<file path="config.mk">
export PLATFORM = asap7
export DESIGN_NAME = rst_seq_ctrl
export DESIGN_NICKNAME = d
export VERILOG_FILES = /design/src/rtl/rst_seq_ctrl.sv
export SDC_FILE = /design/constraint.sdc
export NUM_CORES = 1
export LEC_CHECK = 0
export ABC_AREA = 1
export BUFFER_PORTS_ARGS = -buffer_cell BUFx2_ASAP7_75t_R
export CAP_MARGIN = 20
export CORE_MARGIN = 1
export CORE_UTILIZATION = 60
export CORNER = TC
export DETAILED_ROUTE_END_ITERATION = 10
export GPL_ROUTABILITY_DRIVEN = 0
export PLACE_DENSITY = 0.8
export RECOVER_POWER = 25
export SKIP_CTS_REPAIR_TIMING = 1
export SLEW_MARGIN = 20
export SYNTH_ARGS = -nofsm -noshare
export SYNTH_HDL_FRONTEND = slang
export SYNTH_SLANG_ARGS = --single-unit
</file>
<file path="constraint.sdc">
# times in ps, capacitances in fF
create_clock -name clk -period 233 [get_ports clk]
set_input_delay 46.6 -clock clk [delete_from_list [all_inputs] [get_ports clk]]
set_output_delay 46.6 -clock clk [all_outputs]
set_load 2 [all_outputs]
</file>
<file path="src/rtl/rst_seq_ctrl.sv">
// Reset sequencing controller: releases NUM_DOMAINS active-low domain resets in order
// after a hold delay, and re-runs the sequence on a software reset request.
module rst_seq_ctrl #(
  parameter int unsigned NUM_DOMAINS = 3,
  parameter int unsigned HOLD_CYCLES = 4,
  parameter int unsigned STEP_CYCLES = 2,
  parameter int unsigned CNT_W       = 8
) (
  input  logic                   clk,
  input  logic                   RST,
  input  logic                   sw_rst_req,
  output logic                   sw_rst_ack,
  output logic [NUM_DOMAINS-1:0] dom_rst_n,
  output logic                   all_released
);

  localparam int unsigned IDX_W = $clog2(NUM_DOMAINS + 1);
  localparam logic [CNT_W-1:0] HOLD_LAST = CNT_W'(HOLD_CYCLES - 1);
  localparam logic [CNT_W-1:0] STEP_LAST = CNT_W'(STEP_CYCLES - 1);
  localparam logic [IDX_W-1:0] IDX_LAST  = IDX_W'(NUM_DOMAINS - 1);

  typedef enum logic [1:0] {
    S_HOLD    = 2'd0,
    S_RELEASE = 2'd1,
    S_DONE    = 2'd2
  } state_e;

  state_e                 state, state_nxt;
  logic [CNT_W-1:0]       cnt, cnt_nxt;
  logic [IDX_W-1:0]       idx, idx_nxt;
  logic                   pending, pending_nxt;
  logic                   req_q, req_d;
  logic                   rise;
  logic                   rel_hit;
  logic                   take;
  logic [NUM_DOMAINS-1:0] dom_nxt;
  logic                   all_nxt;
  logic                   ack_nxt;

  // Request is registered once, then edge-detected against its previous sample.
  assign rise = req_q & ~req_d;

  // State register plus registered outputs.
  always_ff @(posedge clk or negedge RST) begin
    if (!RST) begin
      state        <= S_HOLD;
      cnt          <= '0;
      idx          <= '0;
      pending      <= 1'b0;
      req_q        <= 1'b0;
      req_d        <= 1'b0;
      dom_rst_n    <= '0;
      all_released <= 1'b0;
      sw_rst_ack   <= 1'b0;
    end else begin
      state        <= state_nxt;
      cnt          <= cnt_nxt;
      idx          <= idx_nxt;
      pending      <= pending_nxt;
      req_q        <= sw_rst_req;
      req_d        <= req_q;
      dom_rst_n    <= dom_nxt;
      all_released <= all_nxt;
      sw_rst_ack   <= ack_nxt;
    end
  end

  // Next-state: delay counting, domain stepping and software reset acceptance.
  always_comb begin
    state_nxt   = state;
    cnt_nxt     = cnt;
    idx_nxt     = idx;
    pending_nxt = pending;
    rel_hit     = 1'b0;
    take        = 1'b0;
    case (state)
      S_HOLD: begin
        if (rise) pending_nxt = 1'b1;
        if (cnt == HOLD_LAST) begin
          rel_hit   = 1'b1;
          cnt_nxt   = '0;
          idx_nxt   = IDX_W'(1);
          state_nxt = (NUM_DOMAINS == 1) ? S_DONE : S_RELEASE;
        end else begin
          cnt_nxt = cnt + CNT_W'(1);
        end
      end
      S_RELEASE: begin
        if (rise) pending_nxt = 1'b1;
        if (cnt == STEP_LAST) begin
          rel_hit = 1'b1;
          cnt_nxt = '0;
          idx_nxt = idx + IDX_W'(1);
          if (idx == IDX_LAST) state_nxt = S_DONE;
        end else begin
          cnt_nxt = cnt + CNT_W'(1);
        end
      end
      S_DONE: begin
        if (rise || pending) begin
          take        = 1'b1;
          pending_nxt = 1'b0;
          cnt_nxt     = '0;
          idx_nxt     = '0;
          state_nxt   = S_HOLD;
        end
      end
      default: begin
        state_nxt = S_HOLD;
        cnt_nxt   = '0;
        idx_nxt   = '0;
      end
    endcase
  end

  // Output next values; the domain being released is the one at idx.
  always_comb begin
    dom_nxt = dom_rst_n;
    ack_nxt = take;
    all_nxt = (state_nxt == S_DONE);
    if (take) begin
      dom_nxt = '0;
    end else if (rel_hit) begin
      for (int i = 0; i < NUM_DOMAINS; i++) begin
        if (IDX_W'(i) == idx) dom_nxt[i] = 1'b1;
      end
    end
  end

endmodule

</file>
<file path="asap7_excerpts/config.mk">
# Some lines of asap7/config.mk
# A value set with ?= is a default, which the design's own settings replace.
export DONT_USE_CELLS          = *x1p*_ASAP7* *xp*_ASAP7*
export DONT_USE_CELLS          += SDF* ICG*
export PLACE_DENSITY ?= 0.60
export MIN_ROUTING_LAYER       ?= M2
export MIN_CLK_ROUTING_LAYER   ?= M4
export MAX_ROUTING_LAYER       ?= M7
</file>
<file path="asap7_excerpts/tech.lef">
# Some lines of asap7/lef/asap7_tech_1x_201209.lef
LAYER M2
  TYPE ROUTING ;
  DIRECTION HORIZONTAL ;
  WIDTH 0.018 ;
  PITCH 0.045 0.036 ;
END M2
LAYER M3
  TYPE ROUTING ;
  DIRECTION VERTICAL ;
  PITCH 0.036 ;
  WIDTH 0.018 ;
END M3
LAYER M4
  TYPE ROUTING ;
  DIRECTION HORIZONTAL ;
  PITCH 0.048 ;
  WIDTH 0.024 ;
END M4
LAYER M5
  TYPE ROUTING ;
  DIRECTION VERTICAL ;
  PITCH 0.048 ;
  WIDTH 0.024 ;
END M5
LAYER M6
  TYPE ROUTING ;
  DIRECTION HORIZONTAL ;
  PITCH 0.064 ;
  WIDTH 0.032 ;
END M6
LAYER M7
  TYPE ROUTING ;
  DIRECTION VERTICAL ;
  PITCH 0.064 ;
  WIDTH 0.032 ;
  TYPE ROUTING ;
  DIRECTION VERTICAL ;
END M7
# Some lines of asap7/lef/asap7sc7p5t_28_R_1x_220121a.lef
SITE asap7sc7p5t
  CLASS CORE ;
  SIZE 0.054 BY 0.270 ;
END asap7sc7p5t
</file>
<file path="asap7_excerpts/setRC.tcl">
# Some lines of asap7/setRC.tcl
# Resistance in kohm and capacitance in fF, per um of wire. Final timing uses extracted values instead.
set_layer_rc -layer M2 -resistance 4.62311E-02 -capacitance 1.84542E-01
set_layer_rc -layer M3 -resistance 3.63251E-02 -capacitance 1.53955E-01
set_layer_rc -layer M4 -resistance 2.03083E-02 -capacitance 1.89434E-01
set_layer_rc -layer M5 -resistance 1.93005E-02 -capacitance 1.71593E-01
set_layer_rc -layer M6 -resistance 1.18619E-02 -capacitance 1.76146E-01
set_layer_rc -layer M7 -resistance 1.25311E-02 -capacitance 1.47030E-01
set_wire_rc -signal -resistance 3.23151E-02 -capacitance 1.73323E-01
set_wire_rc -clock -resistance 5.13971E-02 -capacitance 1.44549E-01
</file>
<file path="asap7_excerpts/cells.lib">
/* An excerpt, not the whole library; the values are those that the flow read. It holds, for a
   selection of cell families, the type with the most instances after synthesis of run 1. It also
   covers part of the worst setup path after layout of run 1. Some of that path's arcs have their
   delay table, in full. Units and nominal conditions, the same in each file, are given once. Other
   cells, attributes and tables are omitted. */
/* asap7/lib/NLDM/asap7sc7p5t_AO_RVT_TT_nldm_211120.lib.gz */
library (asap7sc7p5t_AO_RVT_TT_nldm_211120) {
  delay_model : table_lookup;
  capacitive_load_unit (1,ff);
  leakage_power_unit : "1pW";
  time_unit : "1ps";
  voltage_unit : "1V";
  input_threshold_pct_fall : 50;
  input_threshold_pct_rise : 50;
  nom_temperature : 25;
  nom_voltage : 0.7;
  output_threshold_pct_fall : 50;
  output_threshold_pct_rise : 50;
  slew_lower_threshold_pct_fall : 10;
  slew_lower_threshold_pct_rise : 10;
  slew_upper_threshold_pct_fall : 90;
  slew_upper_threshold_pct_rise : 90;
  operating_conditions (PVT_0P7V_25C) {
    process : 1;
    temperature : 25;
    voltage : 0.7;
  }
  cell (AOI21x1_ASAP7_75t_R) {
    area : 0.11664;
    leakage_power () {
      value : 126.959;
    }
    pin (Y) {
      direction : output;
      function : "(!A1 * !B) + (!A2 * !B)";
    }
    pin (A1) {
      direction : input;
      capacitance : 1.11252;
    }
    pin (A2) {
      direction : input;
      capacitance : 0.963289;
    }
    pin (B) {
      direction : input;
      capacitance : 1.13437;
    }
  }
}
/* asap7/lib/NLDM/asap7sc7p5t_INVBUF_RVT_TT_nldm_220122.lib.gz */
library (asap7sc7p5t_INVBUF_RVT_TT_nldm_211120) {
  lu_table_template (delay_template_7x7_x1) {
    variable_1 : input_net_transition;
    variable_2 : total_output_net_capacitance;
  }
  cell (BUFx3_ASAP7_75t_R) {
    area : 0.08748;
    pin (Y) {
      direction : output;
      function : "A";
      timing () {
        related_pin : "A";
        timing_sense : positive_unate;
        timing_type : combinational;
        cell_rise (delay_template_7x7_x1) {
          index_1 ("5, 10, 20, 40, 80, 160, 320");
          index_2 ("1.44, 2.88, 5.76, 11.52, 23.04, 46.08, 92.16");
          values ( \
            "15.3359, 17.743, 21.9643, 29.8402, 45.2127, 75.7325, 136.685", \
            "17.108, 19.5031, 23.7218, 31.6066, 46.9681, 77.5072, 138.462", \
            "20.3993, 22.7706, 26.961, 34.7612, 50.1283, 80.6707, 141.619", \
            "25.6271, 28.069, 32.3295, 40.228, 55.5787, 85.9752, 146.954", \
            "32.6833, 35.2581, 39.5581, 47.4627, 62.842, 93.3083, 154.336", \
            "41.9449, 44.8229, 49.3642, 57.2867, 72.6131, 103.187, 164.469", \
            "53.6869, 56.99, 62.0785, 70.2437, 85.4655, 115.86, 176.886" \
          );
        }
      }
    }
    pin (A) {
      direction : input;
      capacitance : 0.62959;
    }
  }
  cell (INVx1_ASAP7_75t_R) {
    area : 0.04374;
    leakage_power () {
      value : 51.1588;
    }
    pin (Y) {
      direction : output;
      function : "!A";
    }
    pin (A) {
      direction : input;
      capacitance : 0.619928;
    }
  }
  cell (INVx3_ASAP7_75t_R) {
    area : 0.0729;
    pin (Y) {
      direction : output;
      function : "!A";
      timing () {
        related_pin : "A";
        timing_sense : negative_unate;
        timing_type : combinational;
        cell_rise (delay_template_7x7_x1) {
          index_1 ("5, 10, 20, 40, 80, 160, 320");
          index_2 ("1.44, 2.88, 5.76, 11.52, 23.04, 46.08, 92.16");
          values ( \
            "5.67439, 7.67368, 11.4875, 19.1466, 34.3457, 64.7798, 125.608", \
            "7.34111, 9.49277, 13.3293, 20.9663, 36.239, 66.6244, 127.381", \
            "9.74644, 12.6132, 17.0909, 24.6852, 39.9343, 70.3694, 131.102", \
            "12.9711, 17.0825, 23.2044, 32.3012, 47.6313, 77.7937, 138.528", \
            "17.4145, 23.0968, 31.5099, 44.1466, 62.6598, 93.1157, 153.597", \
            "23.4806, 31.1677, 43.0006, 60.4669, 86.3194, 123.729, 184.515", \
            "31.9777, 42.3692, 58.5089, 82.7628, 118.345, 170.344, 244.917" \
          );
        }
      }
    }
    pin (A) {
      direction : input;
      capacitance : 1.76686;
    }
  }
}
/* asap7/lib/NLDM/asap7sc7p5t_SEQ_RVT_TT_nldm_220123.lib */
library (asap7sc7p5t_SEQ_RVT_TT_nldm_220123) {
  lu_table_template (delay_template_7x7) {
    variable_1 : input_net_transition;
    variable_2 : total_output_net_capacitance;
  }
  cell (DFFASRHQNx1_ASAP7_75t_R) {
    area : 0.37908;
    leakage_power () {
      value : 288.555;
    }
    pin (QN) {
      direction : output;
      function : "IQN";
      timing () {
        related_pin : "CLK";
        timing_sense : non_unate;
        timing_type : rising_edge;
        cell_fall (delay_template_7x7) {
          index_1 ("5, 10, 20, 40, 80, 160, 320");
          index_2 ("0.72, 1.44, 2.88, 5.76, 11.52, 23.04, 46.08");
          values ( \
            "52.3163, 58.133, 67.2161, 80.6453, 102.26, 141.037, 216.121", \
            "54.0278, 59.8579, 68.9454, 82.3745, 103.994, 142.767, 217.848", \
            "57.3852, 63.2169, 72.3062, 85.7377, 107.359, 146.133, 221.215", \
            "63.0432, 68.8819, 77.9739, 91.4094, 113.046, 151.79, 226.828", \
            "71.2421, 77.1001, 86.1947, 99.6339, 121.274, 160.028, 235.072", \
            "82.509, 88.3227, 97.4044, 110.844, 132.466, 171.227, 246.26", \
            "97.6352, 103.419, 112.47, 125.896, 147.549, 186.348, 261.403" \
          );
        }
      }
    }
    pin (CLK) {
      direction : input;
      capacitance : 0.462899;
    }
    pin (D) {
      direction : input;
      capacitance : 0.561679;
    }
    pin (RESETN) {
      direction : input;
      capacitance : 0.73979;
    }
    pin (SETN) {
      direction : input;
      capacitance : 1.07945;
    }
    ff (IQN,IQNN) {
      clear : "!SETN";
      clocked_on : "CLK";
      next_state : "!D";
      preset : "!RESETN";
    }
  }
}
/* asap7/lib/NLDM/asap7sc7p5t_SIMPLE_RVT_TT_nldm_211120.lib.gz */
library (asap7sc7p5t_SIMPLE_RVT_TT_nldm_211120) {
  cell (NAND2x1_ASAP7_75t_R) {
    area : 0.08748;
    leakage_power () {
      value : 91.2355;
    }
    pin (Y) {
      direction : output;
      function : "(!A) + (!B)";
    }
    pin (A) {
      direction : input;
      capacitance : 0.990183;
    }
    pin (B) {
      direction : input;
      capacitance : 0.990331;
    }
  }
}
</file>
The excerpt's cells in the synthesized netlist of run 1
{"cell_type": "DFFASRHQNx1", "n": 19, "total_area_um2": 7.203}
{"cell_type": "INVx1", "n": 15, "total_area_um2": 0.656}
{"cell_type": "NAND2x1", "n": 13, "total_area_um2": 1.137}
{"cell_type": "AOI21x1", "n": 10, "total_area_um2": 1.166}
{"cell_type": "INVx3", "n": 2, "total_area_um2": 0.146}
{"cell_type": "types not in the excerpt (24)", "n": 64, "total_area_um2": 7.582}
{"cell_type": "total", "n": 123, "total_area_um2": 17.890}

Slew, load and delay along the final worst setup path of run 1
Extracted parasitics: loads include the wires, and delays are computed at the effective capacitance, not at the whole load.
{"block": "layout_path_start", "path_kind": "flip-flop to output port", "launch_clock_arrival_ps": 45.0}
{"cell_type": "DFFASRHQNx1", "arc": "CLK -> QN", "edge_in_out": "rise -> fall", "wire_delay_in_ps": 0.0, "input_slew_ps": 32.9, "load_fF": 3.20, "cell_delay_ps": 77.3}
{"cell_type": "INVx3", "arc": "A -> Y", "edge_in_out": "fall -> rise", "wire_delay_in_ps": 0.2, "input_slew_ps": 40.8, "load_fF": 8.45, "cell_delay_ps": 27.3}
{"cell_type": "BUFx3", "arc": "A -> Y", "edge_in_out": "rise -> rise", "wire_delay_in_ps": 1.1, "input_slew_ps": 35.3, "load_fF": 2.17, "cell_delay_ps": 25.6}
{"block": "layout_path_end", "t_arrival_ps": 176.7, "required_time_ps": 186.4, "path_slack_ps": 9.7}

==> flow_summary.json, run 1 <==
{
  "overflow": 0,
  "critical_path_class": "flop to output pin",
  "antennaDiodeCount": 0,
  "synth_comb_area_leader": "simple AND/OR/NAND/NOR gates",
  "clk_latency_ps": 45,
  "r2r-start": "cnt[2]",
  "rsz0062_at_grt": "false",
  "rows": 19,
  "die_w_um": 7.460,
  "hold_class": "input pin to asynchronous set/reset pin",
  "yosys-top-cells-area": "DFFASRHQNx1 40%, AOI21x1 6.5%, NAND2x1 6.4%",
  "synth_cell_types": 29,
  "switching_power_mw": 0.2286,
  "cp-end-kind": "output pin",
  "clockBufferDepth": 2,
  "drc": 0,
  "netlist.top_cell.by_area": "DFFASRHQNx1",
  "final_core_util_pct": 76.63,
  "ys_seq_area_share_pct": 40.26,
  "yosys.area_share.simple_pct": 28.93,
  "pwr-share-seq_pct": 31.5,
  "worst-endpoint-required_ps": 186,
  "finalMaxSlewViolations": 0,
  "relSlewSlack_pct": 73.97,
  "die_y_um": 7.460,
  "via_per_inst": 5.827,
  "area_growth_pct": 18.66,
  "tns_ps": 0,
  "final_cell_area_sq_um": 21.23,
  "wire_per_inst_um": 1.376,
  "cts_tree": "built",
  "p_sw_share_pct": 45.63,
  "wirelength_um": 271,
  "core_area_sq_um": 27.70,
  "status": "completed",
  "cts_inserted_buffers": 3,
  "start_kind": "flop",
  "clk_pin_slew_ps": 33,
  "ys_seq_elements": 19,
  "grt_max_degree": 20,
  "initial_core_util_pct": 64.58,
  "p_leak_nw": 14.68,
  "ys_top_cells_by_count": "19 x DFFASRHQNx1, 15 x INVx1, 13 x NAND2x1, 10 x AOI21x1, 10 x NOR2x1",
  "io_pins": 8,
  "clock_sinks": 19,
  "synth_area_sq_um": 17.89,
  "p_clk_share_pct": 12.2,
  "synthCells": 123,
  "synth_flop_cell": "DFFASRHQNx1",
  "setup_violations": 0,
  "arrival_ps": 177,
  "via_count": 1148,
  "vdd_drop_max_mv": 13.32,
  "synthArstFlopShare_pct": 100.0,
  "synthXorXnorAreaFrac_pct": 0,
  "drive_above_1_share_pct": 30.19,
  "postSynthAreaPerCell_sq_um": 0.1454,
  "track_usage_pct": 6.344,
  "grt_pass1_vias": 1080,
  "pwr-share-comb_pct": 56.3,
  "cts_max_level": 1,
  "hold_viol_final": 0,
  "period_minus_slack_ps": 223.3,
  "yosys_warnings": 1,
  "max_freq_ghz": 4.479,
  "yosysMostFrequentCell": "DFFASRHQNx1",
  "dieArea_sq_um": 55.65,
  "post-dp-hpwl_um": 212.5,
  "dpl-instance-area_sq_um": 20.48,
  "cts_root_buffer": "BUFx2",
  "synth-compound-area-share_pct": 20.46,
  "internal_power_mw": 0.2724,
  "dr.pass1.iters": 2,
  "max_cap_violations": 0,
  "synth_top_area_share_pct": 40.26,
  "drtAntennaViolNets": 0,
  "final.period_utilization_pct": 95.83,
  "skew_ps": 3.730,
  "startpoint": "all_released",
  "yosys.area_share.adder_pct": 0,
  "fin_nets": 163,
  "drtIter0Drc": 4,
  "worst_pin_slew_ps": 83.29,
  "cp_max_fo": 7,
  "power-per-cell-area_nw_per_um2": 23600,
  "reg2reg_setup_slack_ps": 10,
  "grt_pass1_wl_um": 467,
  "io_buffer_count": 7
}
[final timing paths]
kind / cells past startpoint / to
min in group clk: 2 / req_q
max: 2 / all_released
max reg2reg: 6 / cnt[6]
min: 1 / req_q
max in group asynchronous: 1 / idx[0]
min reg2reg: 1 / req_d
[cells in the final DEF, fill, tap and decap left out]
cell type | netlist | layout
NAND3x2 | 1 | 1
BUFx10 | 0 | 1
TIEHIx1 | 1 | 19
OAI22x1 | 4 | 4
AO21x2 | 1 | 1
INVx2 | 4 | 4
AO32x1 | 1 | 1
AND3x1 | 4 | 4
BUFx2 | 1 | 10
NOR3x2 | 1 | 1
NAND2x1 | 13 | 13
AOI21x1 | 10 | 10
AND2x4 | 1 | 1
NOR2x2 | 5 | 5
BUFx3 | 0 | 8
INVx8 | 1 | 1
AND2x2 | 3 | 3
OR3x1 | 1 | 1
OAI21x1 | 9 | 9
NAND3x1 | 2 | 2
DFFASRHQNx1 | 19 | 19
NAND2x2 | 4 | 4
OA21x2 | 2 | 2
BUFx6f | 2 | 3
AOI211x1 | 1 | 1
INVx1 | 15 | 15
NOR2x1 | 10 | 10
AND3x2 | 1 | 1
INVx3 | 2 | 2
AO21x1 | 3 | 3
[power groups by stage]
| stage | clock [mW] | combinational, mW | sequential (mW) |
|---|---|---|---|
| after global placement | 0 | 0.272 | 0.160 |
| after detailed placement | 0 | 0.276 | 0.161 |
| after global routing | 0.0650 | 0.295 | 0.160 |
| after CTS | 0.0622 | 0.277 | 0.158 |
| after floorplan | 0 | 0.237 | 0.164 |
| final | 0.0609 | 0.282 | 0.158 |
[through the flow]
stage	std cells	power (mW)	hold WS, ps	worst slack (ps)
after floorplan	141	0.4007	25.44	14.94
after global placement	190	0.4320	51.92	13.37
after detailed placement	190	0.4373	52.16	10.27
after CTS	194	0.4972	-5.528	6.227
after global routing	197	0.5206	2.161	0.5058
final	197	0.5010	4.194	9.716
[layout make-up]
cell class	count	area, sq um
clock buffers	4	0.4228
fillers	133	6.474
inverters	22	1.181
multi-input cells	77	8.835
flip-flops and latches	19	7.203
well taps	38	1.108
tie cells	19	0.8311
repair buffers	18	1.648
[routing by layer]
metal / wire (um) / GRT usage (%) / share of wire, %
M7: 0 / 0 / 0
M6: 0 / 0 / 0
M5: 8 / 2.513 / 3.0
M4: 23 / 1.377 / 8.5
M3: 150 / 13.60 / 55
M2: 89 / 13.36 / 33
[flip-flops by register name, indices dropped and copies added, names as in the netlist]
register	cells
req_d	1
cnt	8
pending	1
idx	2
all_released	1
state	1
sw_rst_ack	1
dom_rst_n	3
req_q	1
[cells by family after synthesis]
kind of cell | after synthesis
compound gates | 31
buf+inv | 26
other cells | 1
flops | 19
simple gates | 46
[worst max-delay path, cell delays in order (launching register included)]
cell	delay, ps
DFFASRHQNx1	77
INVx3	27
BUFx3	26
(Power assumes the default switching activity.)
==> run 2: changes to the inputs <==
--- a/config.mk
+++ b/config.mk
@@ -13,7 +13,7 @@
 export CORNER = TC
 export DETAILED_ROUTE_END_ITERATION = 10
 export GPL_ROUTABILITY_DRIVEN = 0
-export PLACE_DENSITY = 0.8
+export PLACE_DENSITY = 0.87
 export RECOVER_POWER = 25
 export SKIP_CTS_REPAIR_TIMING = 1
 export SLEW_MARGIN = 20
==> run 2 against run 1 <==
Net effect:
- routed wire length shrank 1.8%
- core utilization shrank 1.3 points
- total power shrank 3.8%
- final cell count shrank 1.0%
- sequential power is essentially flat
- sequential share of layout area grew 0.57 points
- combinational power shrank 1%
- global-route usage grew 0.12 points
- sequential cell count is the same
- register-to-register slack lost 2 ps
- critical path type is now flop to flop
- critical path depth grew 5
==> flow_summary.json, run 2 (synthesized netlist as in run 1, its figures left out) <==
{
  "top_regs": "cnt (8), dom_rst_n (3), idx (2)",
  "status": "completed",
  "largest_register_ffs": 8,
  "final.period_utilization_pct": 96.83,
  "cp_cell_sequence": "BUFx4f, AND2x4, INVx1, AOI21x1, NOR2x2, NAND3x1, NAND2x1",
  "die_w_um": 7.460,
  "grt_max_degree": 20,
  "dp_cells": 189,
  "top_register": "cnt",
  "max_cap_violations": 0,
  "drtAntennaViolNets": 0,
  "grt_pass1_vias": 1088,
  "hold_viol_final": 0,
  "drive_above_1_share_pct": 29.30,
  "io_pins": 8,
  "antennaDiodeCount": 0,
  "via_count": 1100,
  "cp_max_fo": 10,
  "finalPower_mw": 0.4820,
  "clk_latency_ps": 45,
  "slowest_stage": "DFFASRHQNx1",
  "die_y_um": 7.460,
  "period_minus_slack_ps": 225.6,
  "max_freq_ghz": 4.432,
  "cts_inserted_buffers": 3,
  "fin_nets": 161,
  "stdcell_count": 195,
  "wirelength_um": 266,
  "critical_path_class": "flop to flop",
  "final_core_util_pct": 75.37,
  "crit_buf_inv": 2,
  "start_kind": "flop",
  "relSlewSlack_pct": 74.81,
  "drc": 0,
  "overflow": 0,
  "clock_sinks": 19,
  "layout_common_cells": "19 x DFFASRHQNx1, 19 x TIEHIx1, 15 x INVx1",
  "initial_core_util_pct": 64.58,
  "setup_violations": 0,
  "p_leak_nw": 13.94,
  "dr.pass1.iters": 2,
  "r2r-start": "all_released",
  "dieArea_sq_um": 55.65,
  "worst-endpoint-required_ps": 261,
  "finalMaxSlewViolations": 0,
  "cp-end-kind": "flop",
  "power-per-cell-area_nw_per_um2": 23080,
  "drtIter0Drc": 15,
  "cts_max_level": 1,
  "hold_class": "input pin to asynchronous set/reset pin",
  "worst_pin_slew_ps": 80.59,
  "cpPeakStageDelay_ps": 76,
  "reg2reg_setup_slack_ps": 7,
  "io_buffer_count": 7,
  "cts_tree": "built",
  "clockBufferDepth": 2,
  "wire_per_inst_um": 1.364,
  "skew_ps": 3.796,
  "arrival_ps": 253,
  "cts_root_buffer": "BUFx2",
  "via_per_inst": 5.641,
  "clk_pin_slew_ps": 31,
  "r2r_cells": 7,
  "critPathTopFamily": "flip-flops",
  "grt_pass1_wl_um": 476,
  "track_usage_pct": 6.467,
  "core_area_sq_um": 27.70,
  "rsz0062_at_grt": "false",
  "tns_ps": 0,
  "area_growth_pct": 16.71,
  "vdd_drop_max_mv": 12.47,
  "rr_endpoint": "idx[1]",
  "startpoint": "all_released",
  "post-dp-hpwl_um": 217.3,
  "fin_hold_ws_ps": 4.505,
  "rows": 19
}
==> run 2: changes by cell type in the layout (fill, tap and decap cells not counted) <==
cell,change
BUFx6f,-1
BUFx3,-3
BUFx4f,+1
BUFx10,-1
BUFx2,+2
==> run 2: area by class of cell <==
cell class | count | area (sq um)
multi-input cells | 77 | 8.835
flip-flops and latches | 19 | 7.203
fillers | 141 | 6.823
repair buffers | 16 | 1.429
inverters | 22 | 1.181
well taps | 38 | 1.108
tie cells | 19 | 0.8311
clock buffers | 4 | 0.2916
==> run 2: worst register-to-register path: stages (launching register included) <==
cell and delay [ps]:
DFFASRHQNx1 76, BUFx4f 35, AND2x4 26, INVx1 12, AOI21x1 13, NOR2x2 19, NAND3x1 13, NAND2x1 13
==> run 2: metrics by stage <==
step	setup slack (ps)	area, sq um
after CTS	3.792	20.69
after global routing	1.302	20.88
final	7.385	20.88
after global placement	12.04	20.40
after detailed placement	4.929	20.40
after floorplan	14.94	18.68
==> run 2: worst max path at each step <==
stage | to | slack [ps] | cells after the start
after floorplan | idx[0] | 15 | 7
after global placement | idx[0] | 12 | 7
after detailed placement | idx[1] | 5 | 7
after CTS | idx[1] | 4 | 7
after global routing | idx[1] | 1 | 7
final | idx[1] | 7 | 7
==> run 2: metal layers <==
metal	vias up	global-route usage [%]	wire (um)
M7	-	0	0
M6	0	0	0
M5	0	2.069	4
M4	5	1.449	15
M3	41	14.59	153
M2	618	13.13	92
M1	436	-	-
==> run 2: power by group <==
group,internal (mW),total [mW],switching [mW]
clock network,0.0176,0.0459,0.0284
logic,0.112,0.278,0.166
registers,0.125,0.158,0.0332
total,0.255,0.482,0.227
